**src/rtl/lc3b_fetch_stage.sv**
```systemverilog
// lc3b_fetch_stage: instruction fetch stage for the LC-3b pipeline.
//
// Issues one instruction-memory read at a time at the PC and places the returned
// word in the IF/ID register. A one-entry skid buffer holds a returned word while
// decode is stalled. A redirect that arrives while a read is still outstanding is
// parked in a pending register until that read's response has been discarded.
//
// Ports:
//   clk, reset          clock and asynchronous active-high reset
//   imem_read           read request, held with a stable address until imem_resp
//   imem_address        byte address of the outstanding read (always the PC)
//   imem_resp           one-cycle pulse marking imem_rdata valid
//   imem_rdata          returned instruction word
//   stall               decode cannot accept a new IF/ID entry
//   redirect            flush and refetch from redirect_pc
//   redirect_pc         redirect target (bit 0 is ignored)
//   if_valid            IF/ID holds a live instruction
//   if_ir               instruction in IF/ID
//   if_pc               address of if_ir
//   if_pc_plus2         if_pc + 2, modulo 2^16
module lc3b_fetch_stage #(
    parameter logic [15:0] RESET_PC = 16'h0000
) (
    input  logic        clk,
    input  logic        reset,
    output logic        imem_read,
    output logic [15:0] imem_address,
    input  logic        imem_resp,
    input  logic [15:0] imem_rdata,
    input  logic        stall,
    input  logic        redirect,
    input  logic [15:0] redirect_pc,
    output logic        if_valid,
    output logic [15:0] if_ir,
    output logic [15:0] if_pc,
    output logic [15:0] if_pc_plus2
);

    typedef enum logic [1:0] {
        StFetch    = 2'd0,
        StBuffered = 2'd1,
        StDrain    = 2'd2
    } state_e;

    localparam logic [15:0] ResetPcAligned = {RESET_PC[15:1], 1'b0};

    state_e      state_q, state_d;
    logic [15:0] pc_q, pc_d;
    logic [15:0] skid_ir_q, skid_ir_d;
    logic [15:0] skid_pc_q, skid_pc_d;
    logic [15:0] pend_q, pend_d;
    logic        if_valid_q, if_valid_d;
    logic [15:0] if_ir_q, if_ir_d;
    logic [15:0] if_pc_q, if_pc_d;

    logic        ifid_free;
    logic [15:0] pc_plus2;
    logic [15:0] redirect_aligned;

    assign ifid_free        = !if_valid_q || !stall;
    assign pc_plus2         = pc_q + 16'd2;
    assign redirect_aligned = {redirect_pc[15:1], 1'b0};

    always_comb begin
        state_d    = state_q;
        pc_d       = pc_q;
        skid_ir_d  = skid_ir_q;
        skid_pc_d  = skid_pc_q;
        pend_d     = pend_q;
        if_valid_d = if_valid_q;
        if_ir_d    = if_ir_q;
        if_pc_d    = if_pc_q;

        // A consumed entry drops out unless something below replaces it.
        if (if_valid_q && !stall) begin
            if_valid_d = 1'b0;
        end

        if (redirect) begin
            if_valid_d = 1'b0;
            skid_ir_d  = 16'h0000;
            skid_pc_d  = 16'h0000;
        end

        unique case (state_q)
            StFetch: begin
                if (redirect) begin
                    if (imem_resp) begin
                        pc_d = redirect_aligned;
                    end else begin
                        // The issued read cannot be withdrawn; wait for its response.
                        pend_d  = redirect_aligned;
                        state_d = StDrain;
                    end
                end else if (imem_resp) begin
                    pc_d = pc_plus2;
                    if (ifid_free) begin
                        if_valid_d = 1'b1;
                        if_ir_d    = imem_rdata;
                        if_pc_d    = pc_q;
                    end else begin
                        skid_ir_d = imem_rdata;
                        skid_pc_d = pc_q;
                        state_d   = StBuffered;
                    end
                end
            end
            StBuffered: begin
                // No read is outstanding here, so imem_resp is not looked at.
                if (redirect) begin
                    pc_d    = redirect_aligned;
                    state_d = StFetch;
                end else if (!stall) begin
                    if_valid_d = 1'b1;
                    if_ir_d    = skid_ir_q;
                    if_pc_d    = skid_pc_q;
                    state_d    = StFetch;
                end
            end
            StDrain: begin
                if (redirect) begin
                    pend_d = redirect_aligned;
                end
                if (imem_resp) begin
                    pc_d    = redirect ? redirect_aligned : pend_q;
                    state_d = StFetch;
                end
            end
            default: begin
                state_d = StFetch;
            end
        endcase
    end

    always_ff @(posedge clk or posedge reset) begin
        if (reset) begin
            state_q    <= StFetch;
            pc_q       <= ResetPcAligned;
            skid_ir_q  <= 16'h0000;
            skid_pc_q  <= 16'h0000;
            pend_q     <= 16'h0000;
            if_valid_q <= 1'b0;
            if_ir_q    <= 16'h0000;
            if_pc_q    <= 16'h0000;
        end else begin
            state_q    <= state_d;
            pc_q       <= pc_d;
            skid_ir_q  <= skid_ir_d;
            skid_pc_q  <= skid_pc_d;
            pend_q     <= pend_d;
            if_valid_q <= if_valid_d;
            if_ir_q    <= if_ir_d;
            if_pc_q    <= if_pc_d;
        end
    end

    assign imem_read    = !reset && (state_q != StBuffered);
    assign imem_address = pc_q;
    assign if_valid     = if_valid_q;
    assign if_ir        = if_ir_q;
    assign if_pc        = if_pc_q;
    assign if_pc_plus2  = if_pc_q + 16'd2;

endmodule

```
**config.mk**
```make
export PLATFORM = asap7
export DESIGN_NAME = lc3b_fetch_stage
export DESIGN_NICKNAME = d
export VERILOG_FILES = /design/src/rtl/lc3b_fetch_stage.sv
export SDC_FILE = /design/constraint.sdc
export NUM_CORES = 1
export LEC_CHECK = 0
export ABC_CLOCK_PERIOD_IN_PS = 720
export BUFFER_PORTS_ARGS = -buffer_cell BUFx4_ASAP7_75t_R
export CAP_MARGIN = 20
export CORE_ASPECT_RATIO = 1.4
export CORE_MARGIN = 2.5
export CORE_UTILIZATION = 45
export CORNER = WC
export DETAILED_ROUTE_END_ITERATION = 8
export PLACE_DENSITY = 0.7
export SYNTH_ARGS = -nofsm -noshare
export SYNTH_HDL_FRONTEND = slang
export SYNTH_SLANG_ARGS = --single-unit
```
**constraint.sdc**
```tcl
# times in ps, capacitances in fF
create_clock -name clk -period 720 [get_ports clk]
set_input_delay 72 -clock clk [delete_from_list [all_inputs] [get_ports clk]]
set_output_delay 72 -clock clk [all_outputs]
set_load 1 [all_outputs]
```
# ---- Word-level counts from Yosys, hierarchy flattened
# Cells that the tools add are included.
dict set report classes {
  reduce_logical 14
  eq_ne 16
  mux 48
  add_sub_neg 2
}
# op count
set op_table {}
lappend op_table {{$mux W16} 28}
lappend op_table {{$pmux W16 S2} 3}
lappend op_table {{$pmux W16 S3} 1}
lappend op_table {{$add A16 B2 Y16 const B} 2}
lappend op_table {{$ne A2 B2 Y1 const B} 9}
lappend op_table {{$mux W2} 7}
lappend op_table {{$ne A3 B3 Y1 const B} 4}
lappend op_table {{$mux W1} 7}
lappend op_table {{$pmux W2 S3} 1}
lappend op_table {{$reduce_and A6 Y1} 1}
lappend op_table {{$reduce_and A5 Y1} 1}
lappend op_table {{$reduce_and A4 Y1} 1}
lappend op_table {{$reduce_bool A2 Y1} 2}
lappend op_table {{$logic_not A1 Y1} 3}
lappend op_table {{$reduce_and A3 Y1} 1}
lappend op_table {{$reduce_bool A3 Y1} 1}
lappend op_table {{$eq A2 B1 Y1 const B} 1}
lappend op_table {{$eq A2 B2 Y1 const B} 1}
lappend op_table {{$logic_and A1 B1 Y1} 2}
lappend op_table {{$logic_not A2 Y1} 1}
lappend op_table {{$ne A2 B1 Y1 const B} 1}
lappend op_table {{$pmux W1 S2} 1}
lappend op_table {{$logic_or A1 B1 Y1} 1}
dict set report word_totals {
  regBits 99
  word_cells 88
  in_bits 37
}

# ---- Longest topological paths before layout
# Gate-level depths: netlist (run 1).
dict set report logic_depth {
  ltp_word 8
  ltp_mapped 7
}

# ---- Worst setup path after synthesis (run 1)
# Ideal clock, no wire load.
dict set report synth_timing {
  path_kind {in2out}
  from {input reset}
  to {output imem_read}
  t_required_ps 648.0
  arrival_ps 649.9
  setup_slack_ps -1.9
  stages 2
  cell_sequence {INVx1 AND2x2}
}
dict set report synth_via {
  elab_chain_len 2
}
# item line_no
set synth_rtl {}
lappend synth_rtl {{start: declaration} 25} ;# input logic reset,
lappend synth_rtl {{$logic_not A1 Y1} 157} ;# assign imem_read = !reset && (state_q != StBuffered);
lappend synth_rtl {{$logic_and A1 B1 Y1} 157}
lappend synth_rtl {{end: declaration} 26} ;# output logic imem_read,
# Every way passes these cells.

# ---- Final worst setup path (run 1)
dict set report layout_timing {
  from {register if_pc_q[1] (netlist: if_pc[1])}
  to {output if_pc_plus2[15]}
}
dict set report layout_via {
  elab_chain_len 1
}
# item line_no
set layout_rtl {}
lappend layout_rtl {{start: declaration} 54} ;# logic [15:0] if_pc_q, if_pc_d;
lappend layout_rtl {{start signal: assignment} 153} ;# if_pc_q <= if_pc_d;
lappend layout_rtl {{$add A16 B2 Y16} 162} ;# assign if_pc_plus2 = if_pc_q + 16'd2;
lappend layout_rtl {{end: declaration} 36} ;# output logic [15:0] if_pc_plus2
# Every way passes these cells.

==> metrics, run 1 <==
outcome completed; sequential share of the synthesized area 0.467; RR Startpoint state_q[0]; Avg Inst Size Synth 0.138 um^2; Reg power frac 0.412; fillers 938; final wirelength 1810 um; gr usage total 0.0635; CORE AREA 173 um^2; Worst Setup Path Type flop to output port; WHS Endpoint skid_ir_q[10]; routed wl M3 895 um; vias in the first global route 5345; reg2reg setup slack 176 ps; Reg2Reg Depth 5; DRT Pass-1 Iters 4; internal power 206 uW; DR iter-0 viols 126; Synth warnings 1; # setup viols final 0; CTS tree built; worst hold start imem_rdata[10]; # diodes 0; Post-synth top flop DFFASRHQNx1; Comb power frac 0.354; Psw 112 uW; hold path cells 2; H-Tree Depth 3; Startpoint Class flop; Cell Area, Synth 80.4 um^2; GRT overflow 0; RD Place Congestion 0.533; Post-synth top cells INVx1 (100), DFFASRHQNx1 (99), BUFx2 (70); initial core utilization 0.465; number of gates resized after CTS 0; area occupied by multi-input gates 33.3 um^2; PnR Total Power 319 uW; pin count of the biggest net entering global routing 56; RSZ-0062 raised after global routing false; post-route minimum period 693 ps; worst-path maximum fanout 5; Port Buf Inserts 101; FMAX 1440 MHz; nets 773; Worst VDD drop 1.55 mV; share of layout cells above drive strength 1 0.275; Reg2Reg Capture Point skid_pc_q[0]; hpwl dp 1350 um; Max Root-Sink Buffers 2; Clock transition at path regs 51 ps; final slew viol count 0; Min-Delay Path Class primary input to flop; Max-slew headroom 0.155; Yosys top cell area share 0.467; Num CTS Buffers 9; Max-cap violations 0; clk_skew 6.77 ps; DP Area 93.9 um^2; Worst Tran Pin Value 270 ps; Fin. Hold Viols 0; Final Instance Area 96.4 um^2; static leakage 886 nW; Final TNS setup 0 ps; async set-reset flop share out of synthesis 1.00; clock network power share 0.234; M2 WL 610 um; Synth area leaders DFFASRHQNx1 (47%), AO21x1 (7.3%), BUFx2 (6.3%); io pins 103; Arrival @ worst endpoint 621 ps; width of the die 16.3 um; routed vias/inst 6.89; Worst EP required 648 ps; FF+latch area 37.5 um^2; die area 339 um^2; Worst-Skew Late Latency 97 ps; area grow syn2layout 20.0%; switching power share of the total 0.352; Syn Inst Count 583; M4 Wirelength 198 um; CP Capture Type output port; Yosys top cell by area DFFASRHQNx1; Residual DRC 0; Yosys reg bits 99; routed via count 5894; routed len/inst 2.11 um; PwrDens 3310 nW/um^2; CTS sink cnt 99; crit share post-route 0.962; Antenna Violating Nets Remaining 0; most frequent cell after synthesis INVx1; floorplan row count 57; Yosys cell types 30; first-pass GRT wire length 2830 um; Root Buffer BUFx4; die height 20.8 um
## per-stage QoR
step / utilization / hold slack (ps) / setup slack, ps / instances
final: 0.558 / 10.0 / 27.1 / 855
after global routing: 0.558 / 3.29 / 3.03 / 855
after CTS: 0.556 / 3.14 / 13.7 / 850
after detailed placement: 0.543 / 82.5 / 129 / 834
after global placement: 0.543 / 81.7 / 135 / 834
after floorplan: - / 72.6 / 191 / 681
## registers in the layout (all words and copies together) (netlist names)
name	cells
if_ir	16
if_pc	16
if_valid	1
imem_address	16
pend_q	16
skid_ir_q	16
skid_pc_q	16
state_q	2
## timing repair
item,in CTS,in global routing
endpoints found under the hold margin,0,1
setup endpoints to repair,0,1
setup buffers,0,4
hold buffers,0,1
## power by group through the flow
| stage | logic, mW | registers (mW) | clock network [mW] |
|---|---|---|---|
| after global routing | 0.121 | 0.133 | 0.0795 |
| final | 0.113 | 0.131 | 0.0746 |
| after detailed placement | 0.113 | 0.135 | 0 |
| after CTS | 0.114 | 0.132 | 0.0757 |
| after global placement | 0.112 | 0.134 | 0 |
| after floorplan | 0.0678 | 0.132 | 0 |
## routing by layer
metal  GRT usage  share of wire
M7             0              0
M6             0              0
M5        0.0250          0.055
M4        0.0254           0.11
M3         0.129           0.50
M2         0.131           0.34
## kinds of logic (layout without fill, tap and decap cells)
group	after synthesis	count (layout)	synth area share
flops	99	99	0.467
other cells	1	99	0.000544
simple gates	99	99	0.113
compound gates	203	203	0.279
xor+xnor	11	11	0.0221
buf+inv	170	230	0.118
## layout by cell type, fill, tap and decap left out, types with 4 or more instances in the layout
cell,synthesis,layout
BUFx4,0,110
INVx1,100,99
DFFASRHQNx1,99,99
TIEHIx1,1,99
AO21x1,67,67
OA211x2,36,36
AO32x1,34,34
NAND2x1,24,24
NOR2x1,23,23
AOI21x1,19,19
AND2x2,12,12
OR3x1,11,11
OAI21x1,11,11
BUFx2,70,11
AND3x1,8,8
OA21x2,8,8
AO221x1,8,8
AO22x1,8,8
XNOR2x2,8,8
AOI22x1,6,6
OR2x2,6,6
OR4x1,5,5
OR5x1,4,4
## worst max-delay path by stage
stage,startpoint,slack [ps],cells past startpoint,end
2_1_floorplan,if_pc[1],191,5,if_pc_plus2[14]
3_3_place_gp,if_pc[1],135,6,if_pc_plus2[15]
3_5_place_dp,if_pc[1],129,6,if_pc_plus2[15]
4_1_cts,if_pc[1],14,6,if_pc_plus2[15]
5_1_grt,if_pc[1],3,6,if_pc_plus2[15]
6_report,if_pc[1],27,6,if_pc_plus2[15]
## critical path, cell delays in order (launching register included)
cell	delay, ps
DFFASRHQNx1	119
OR5x1	90
OR5x1	99
OR4x1	79
OR3x1	60
XNOR2x1	35
BUFx4	42
## layout make-up
| class | instances | area share |
|---|---|---|
| multi-input combinational | 313 | 0.346 |
| timing repair buffer | 114 | 0.117 |
| sequential | 99 | 0.389 |
| inverter | 100 | 0.0458 |
| tap | 114 | 0.0345 |
| clock buffer | 10 | 0.0116 |
| tie | 99 | 0.0449 |
| clock inverter | 6 | 0.0113 |
No activity file was read; power rests on OpenSTA's default activity.
==> inputs of run 2 (changes only) <==
Settings changed: GPL_TIMING_DRIVEN set to 0, HOLD_SLACK_MARGIN set to 12.0.
==> metrics, run 2 (synthesis gave the netlist of run 1 again) <==
RSZ-0062 raised after global routing false; worst-path maximum fanout 4 (-1); crit-path cells OR5x1 > OR5x1 > OR4x1 > OR3x1 > XNOR2x1 > BUFx4; Min-Delay Path Class primary input to asynchronous set/reset pin; Reg2Reg Depth 7 (+2); PwrDens 3120 nW/um^2 (-5.6%); routed len/inst 2.04 um (-3.6%); Worst Setup Path Type flop to output port; Arrival @ worst endpoint 624 ps (+3 ps); routed wl M3 1010 um (+13%); DRT Pass-1 Iters 4 (unchanged); final wirelength 1900 um (+5.2%); static leakage 1020 nW (+15%); Startpoint Class flop; GRT overflow 0 (unchanged); width of the die 16.3 um (unchanged); FMAX 1440 MHz (-0.42%); share of layout cells above drive strength 1 0.344 (+0.0690); most common cell after layout, fill and taps aside BUFx4; floorplan row count 57 (unchanged); Max-cap violations 0 (unchanged); Final TNS setup 0 ps (unchanged); number of gates resized after CTS 0 (unchanged); gr usage total 0.0673 (+0.00375); CP startpoint if_pc[2]; clock network power share 0.221 (-0.013); routed vias/inst 6.60 (-4.3%); # setup viols final 0 (unchanged); most frequent cells in the layout BUFx4 (110), INVx1 (99), DFFASRHQNx1 (99), TIEHIx1 (99), BUFx2 (89); Reg power frac 0.410 (-0.002); RR Startpoint state_q[0]; Num CTS Buffers 9 (unchanged); WP buf/inv 1 (unchanged); Residual DRC 0 (unchanged); crit share post-route 0.966 (+0.00406); Worst Tran Pin Value 110 ps (-160 ps); CP max-delay cell DFFASRHQNx1; DR iter-0 viols 107 (-15%); io pins 103 (unchanged); switching power share of the total 0.356 (+0.00462); hpwl dp 1540 um (+14%); Reg2Reg Capture Point imem_address[5]; final slew viol count 0 (unchanged); max incr delay on CP 118 ps (about the same); post-route minimum period 696 ps (+2.92 ps); RD Place Congestion 0.565 (+6.0%); Clock transition at path regs 48 ps (-3 ps); Psw 114 uW (+1.4%); M2 WL 636 um (+4.3%); clk_skew 7.85 ps (+1.07 ps); routed via count 6156 (+4.4%); CTS tree built; outcome completed; first-pass GRT wire length 2990 um (+5.8%); most used cell, CP OR5x1; initial core utilization 0.465 (unchanged); CP Capture Type output port; Max Root-Sink Buffers 2 (unchanged); Worst VDD drop 1.85 mV (+19%); pin count of the biggest net entering global routing 39 (-30%); Root Buffer BUFx4; vias in the first global route 5697 (+6.6%); nets 851 (+10%); # diodes 0 (unchanged); Fin. Hold Viols 0 (unchanged); Worst-Skew Late Latency 98 ps (about the same); crit-path leading delay family simple AND/OR/NAND/NOR gates; Comb power frac 0.368 (+0.014); CTS sink cnt 99 (unchanged); Max-slew headroom 0.656 (+0.501); H-Tree Depth 3 (unchanged); area grow syn2layout 27.2%; M4 Wirelength 176 um (-11%); CORE AREA 173 um^2 (unchanged); Port Buf Inserts 101 (unchanged); internal power 205 uW (-0.68%); Antenna Violating Nets Remaining 0 (unchanged); highest routed layer M5; die height 20.8 um (unchanged); Core Util, Final 0.591 (+0.0335); Worst EP required 648 ps (about the same); reg2reg setup slack 201 ps (+25 ps); die area 339 um^2 (unchanged)
==> run 2: changes by cell type in the layout (fill, tap and decap cells not counted) <==
cell / delta
INVx3: +1
INVx4: +1
BUFx10: -1
BUFx2: +78
BUFx16f: +2
BUFx3: -2
INVx6: -1
INVx8: +1
CKINVDCx6p67: -1
==> run 2: final cells by class <==
class                      count  area (um^2)
fill                         948         70.6
sequential                    99         37.5
multi-input combinational    313         33.3
timing repair buffer         122         12.3
buffer                        70         5.10
inverter                     100         4.42
tie                           99         4.33
tap                          114         3.32
clock inverter                 7        0.933
clock buffer                   9        0.919
==> run 2: worst reg2reg max path: cells and delay by family (launching register included) <==
| family | cells | stage delay (ps) |
|---|---|---|
| buffers and inverters | 3 | 187 |
| AOI/OAI and AO/OA | 3 | 138 |
| DFF | 1 | 108 |
| and+or+nand+nor | 1 | 62 |
==> run 2: repair_timing <==
| action | in CTS | in global routing |
|---|---|---|
| setup endpoints to repair | 0 | 2 |
| setup buffers | 0 | 2 |
| hold endpoints to repair | 41 | 2 |
| hold buffers | 15 | 2 |
==> run 2: stage by stage <==
step                total power [mW]  cell area (um^2)  hold WS, ps  std cells  setup WS [ps]
floorplan                      0.200              84.7         72.6        681            191
global placement               0.249              98.3         81.5        896            119
detailed placement             0.252              99.0         83.8        898            128
CTS                            0.321               102         12.6        929           12.8
global route                   0.333               102         20.6        933           3.10
finish                         0.319               102         23.6        933           24.2
==> run 2: layer usage <==
layer	GRT usage	vias up
M7	0	-
M1	-	2339
M4	0.0204	68
M3	0.151	362
M6	0	0
M5	0.0186	0
M2	0.134	3387
==> run 2: how the worst max path moves through the flow <==
stage                           end  slack (ps)  cells past startpoint
CTS                 if_pc_plus2[15]          13                      6
finish              if_pc_plus2[15]          24                      6
floorplan           if_pc_plus2[14]         191                      5
global route        if_pc_plus2[15]           3                      6
global placement          imem_read         119                      4
detailed placement  if_pc_plus2[15]         128                      6
==> run 2: power by group through the flow <==
stage	clock network, mW	logic, mW	registers, mW
floorplan	0	0.0678	0.132
global placement	0	0.115	0.134
detailed placement	0	0.117	0.134
CTS	0.0712	0.119	0.131
global route	0.0749	0.125	0.132
finish	0.0706	0.118	0.131
==> inputs of run 3 (changes only) <==
Settings changed: CELL_PAD_IN_SITES_DETAIL_PLACEMENT set to 2, CELL_PAD_IN_SITES_GLOBAL_PLACEMENT set to 2, CORE_UTILIZATION 45 to 34, HOLD_SLACK_MARGIN 12.0 to not set, PLACE_DENSITY 0.7 to 0.78.
==> metrics, run 3 (synthesis gave the netlist of run 1 again) <==
outcome completed; die height 23.2 um (+11%); number of gates resized after CTS 0 (unchanged); static leakage 1020 nW (-0.18%); RR Startpoint state_q[0]; reg2reg setup slack 194 ps (-7 ps); RSZ-0062 raised after global routing false; Fin. Hold Viols 0 (unchanged); hold path cells 2; fillers 1487 (+57%); worst hold start redirect_pc[11]; Max Root-Sink Buffers 2 (unchanged); Final Instance Area 102 um^2 (-0.16%); GRT overflow 0 (unchanged); Worst Tran Pin Value 100 ps (-9.76 ps); Final TNS setup 0 ps (unchanged); Max-slew headroom 0.687 (+0.0305); Residual DRC 0 (unchanged); gr busiest metal M3; crit share post-route 0.956 (-0.00988); Reg2Reg Depth 7 (unchanged); H-Tree Depth 3 (unchanged); CTS tree built; # diodes 0 (unchanged); initial core utilization 0.350 (-0.116); grt M2 use 0.119 (-0.0149); FMAX 1450 MHz (+1.0%); hpwl dp 1840 um (+20%); Worst-Skew Late Latency 101 ps (+2 ps); Reg2Reg Capture Point imem_address[5]; Worst VDD drop 1.00 mV (-46%); Port Buf Inserts 101 (unchanged); most frequent cells in the layout BUFx4 (110), INVx1 (99), DFFASRHQNx1 (99), TIEHIx1 (99), BUFx2 (78); Arrival @ worst endpoint 617 ps (-7 ps); io pins 103 (unchanged); Num CTS Buffers 9 (unchanged); Worst EP required 648 ps (about the same); routed via count 6152 (-0.065%); most common cell after layout, fill and taps aside BUFx4; Core Util, Final 0.444 (-0.148); area grow syn2layout 27.0%; first-pass GRT wire length 3480 um (+16%); placed instance count 916 (+2.0%); M4 Use GR 0.0240 (+0.00362); floorplan row count 66 (+16%); FF+latch area 37.5 um^2 (unchanged); worst-path maximum fanout 4 (unchanged); post-route minimum period 689 ps (-7.11 ps); final wirelength 2270 um (+20%); die area 417 um^2 (+23%); final slew viol count 0 (unchanged); Min-Delay Path Class primary input to flop; RD Place Congestion 0.528 (-6.5%); area occupied by multi-input gates 33.3 um^2 (unchanged); Clock transition at path regs 47 ps (about the same); DP Area 99.7 um^2 (+0.66%); Root Buffer BUFx4; routed vias/inst 6.54 (-0.81%); pin count of the biggest net entering global routing 47 (+21%); Max-cap violations 0 (unchanged); CORE AREA 230 um^2 (+33%); routed len/inst 2.42 um (+19%); DRT Pass-1 Iters 4 (unchanged); fin cells 940 (+0.75%); Startpoint Class flop; PwrDens 3220 nW/um^2 (+2.9%); CP Capture Type output port; routing usage on M3 0.149 (-0.00219); Antenna Violating Nets Remaining 0 (unchanged); share of layout cells above drive strength 1 0.335 (-0.00893); Worst Setup Path Type flop to output port; vias in the first global route 6245 (+9.6%); DR iter-0 viols 168 (+57%); # setup viols final 0 (unchanged); WHS Endpoint pend_q[11]; gr usage total 0.0658 (-0.00151); CTS sink cnt 99 (unchanged); nets 840 (-1.3%); clk_skew 7.83 ps (-0.0189 ps); width of the die 18.0 um (+10%)
-- run 3: cell types whose count changed in the layout (fill, tap and decap cells not counted), sizes merged --
cell     change
BUF          -8
CKINVDC      -1
INV          -2
-- run 3: layer usage --
metal  vias to the layer above  wire length, um
M5                           0              114
M6                           0                0
M2                        3531              776
M1                        2317                -
M3                         238             1230
M7                           -                0
M4                          66              153
-- run 3: through the flow --
stage	worst slack (ps)	total power, mW	hold WS (ps)
2_1_floorplan	191	0.200	72.6
3_5_place_dp	123	0.255	84.9
6_report	31.3	0.328	6.66
4_1_cts	1.67	0.331	3.42
5_1_grt	7.61	0.342	0.320
3_3_place_gp	104	0.251	81.7
-- run 3: critical path, cell delays in order (launching register included) --
cell and delay (ps):
DFFASRHQNx1 116, OR5x1 95, OR5x1 90, OR4x1 78, OR3x1 60, XNOR2x1 35
BUFx4 41
-- run 3: power breakdown --
| part | internal, mW | switching (mW) | leakage [nW] |
|---|---|---|---|
| combinational | 0.0653 | 0.0533 | 768 |
| clock | 0.0314 | 0.0461 | 31.5 |
| sequential | 0.116 | 0.0151 | 218 |
| total | 0.213 | 0.114 | 1020 |
-- run 3: worst max-delay path by stage --
stage | from | to
finish | if_pc[2] | if_pc_plus2[15]
CTS | if_pc[1] | if_pc_plus2[15]
global placement | reset | imem_read
global route | if_pc[2] | if_pc_plus2[15]
detailed placement | if_pc[1] | if_pc_plus2[15]
floorplan | if_pc[1] | if_pc_plus2[14]
-- run 3: area by class of cell --
class,count,area share
tap,132,0.0377
clock buffer,12,0.0141
buffer,70,0.0500
timing repair buffer,111,0.114
clock inverter,4,0.00386
sequential,99,0.368
multi-input combinational,313,0.327
inverter,100,0.0434
tie,99,0.0424
-- run 3: what timing repair did --
item                                    4_1_cts  5_1_grt
endpoints found under the setup margin        0        2
hold endpoints to repair                     15        0
hold buffers                                  2        0
setup buffers                                 0        6
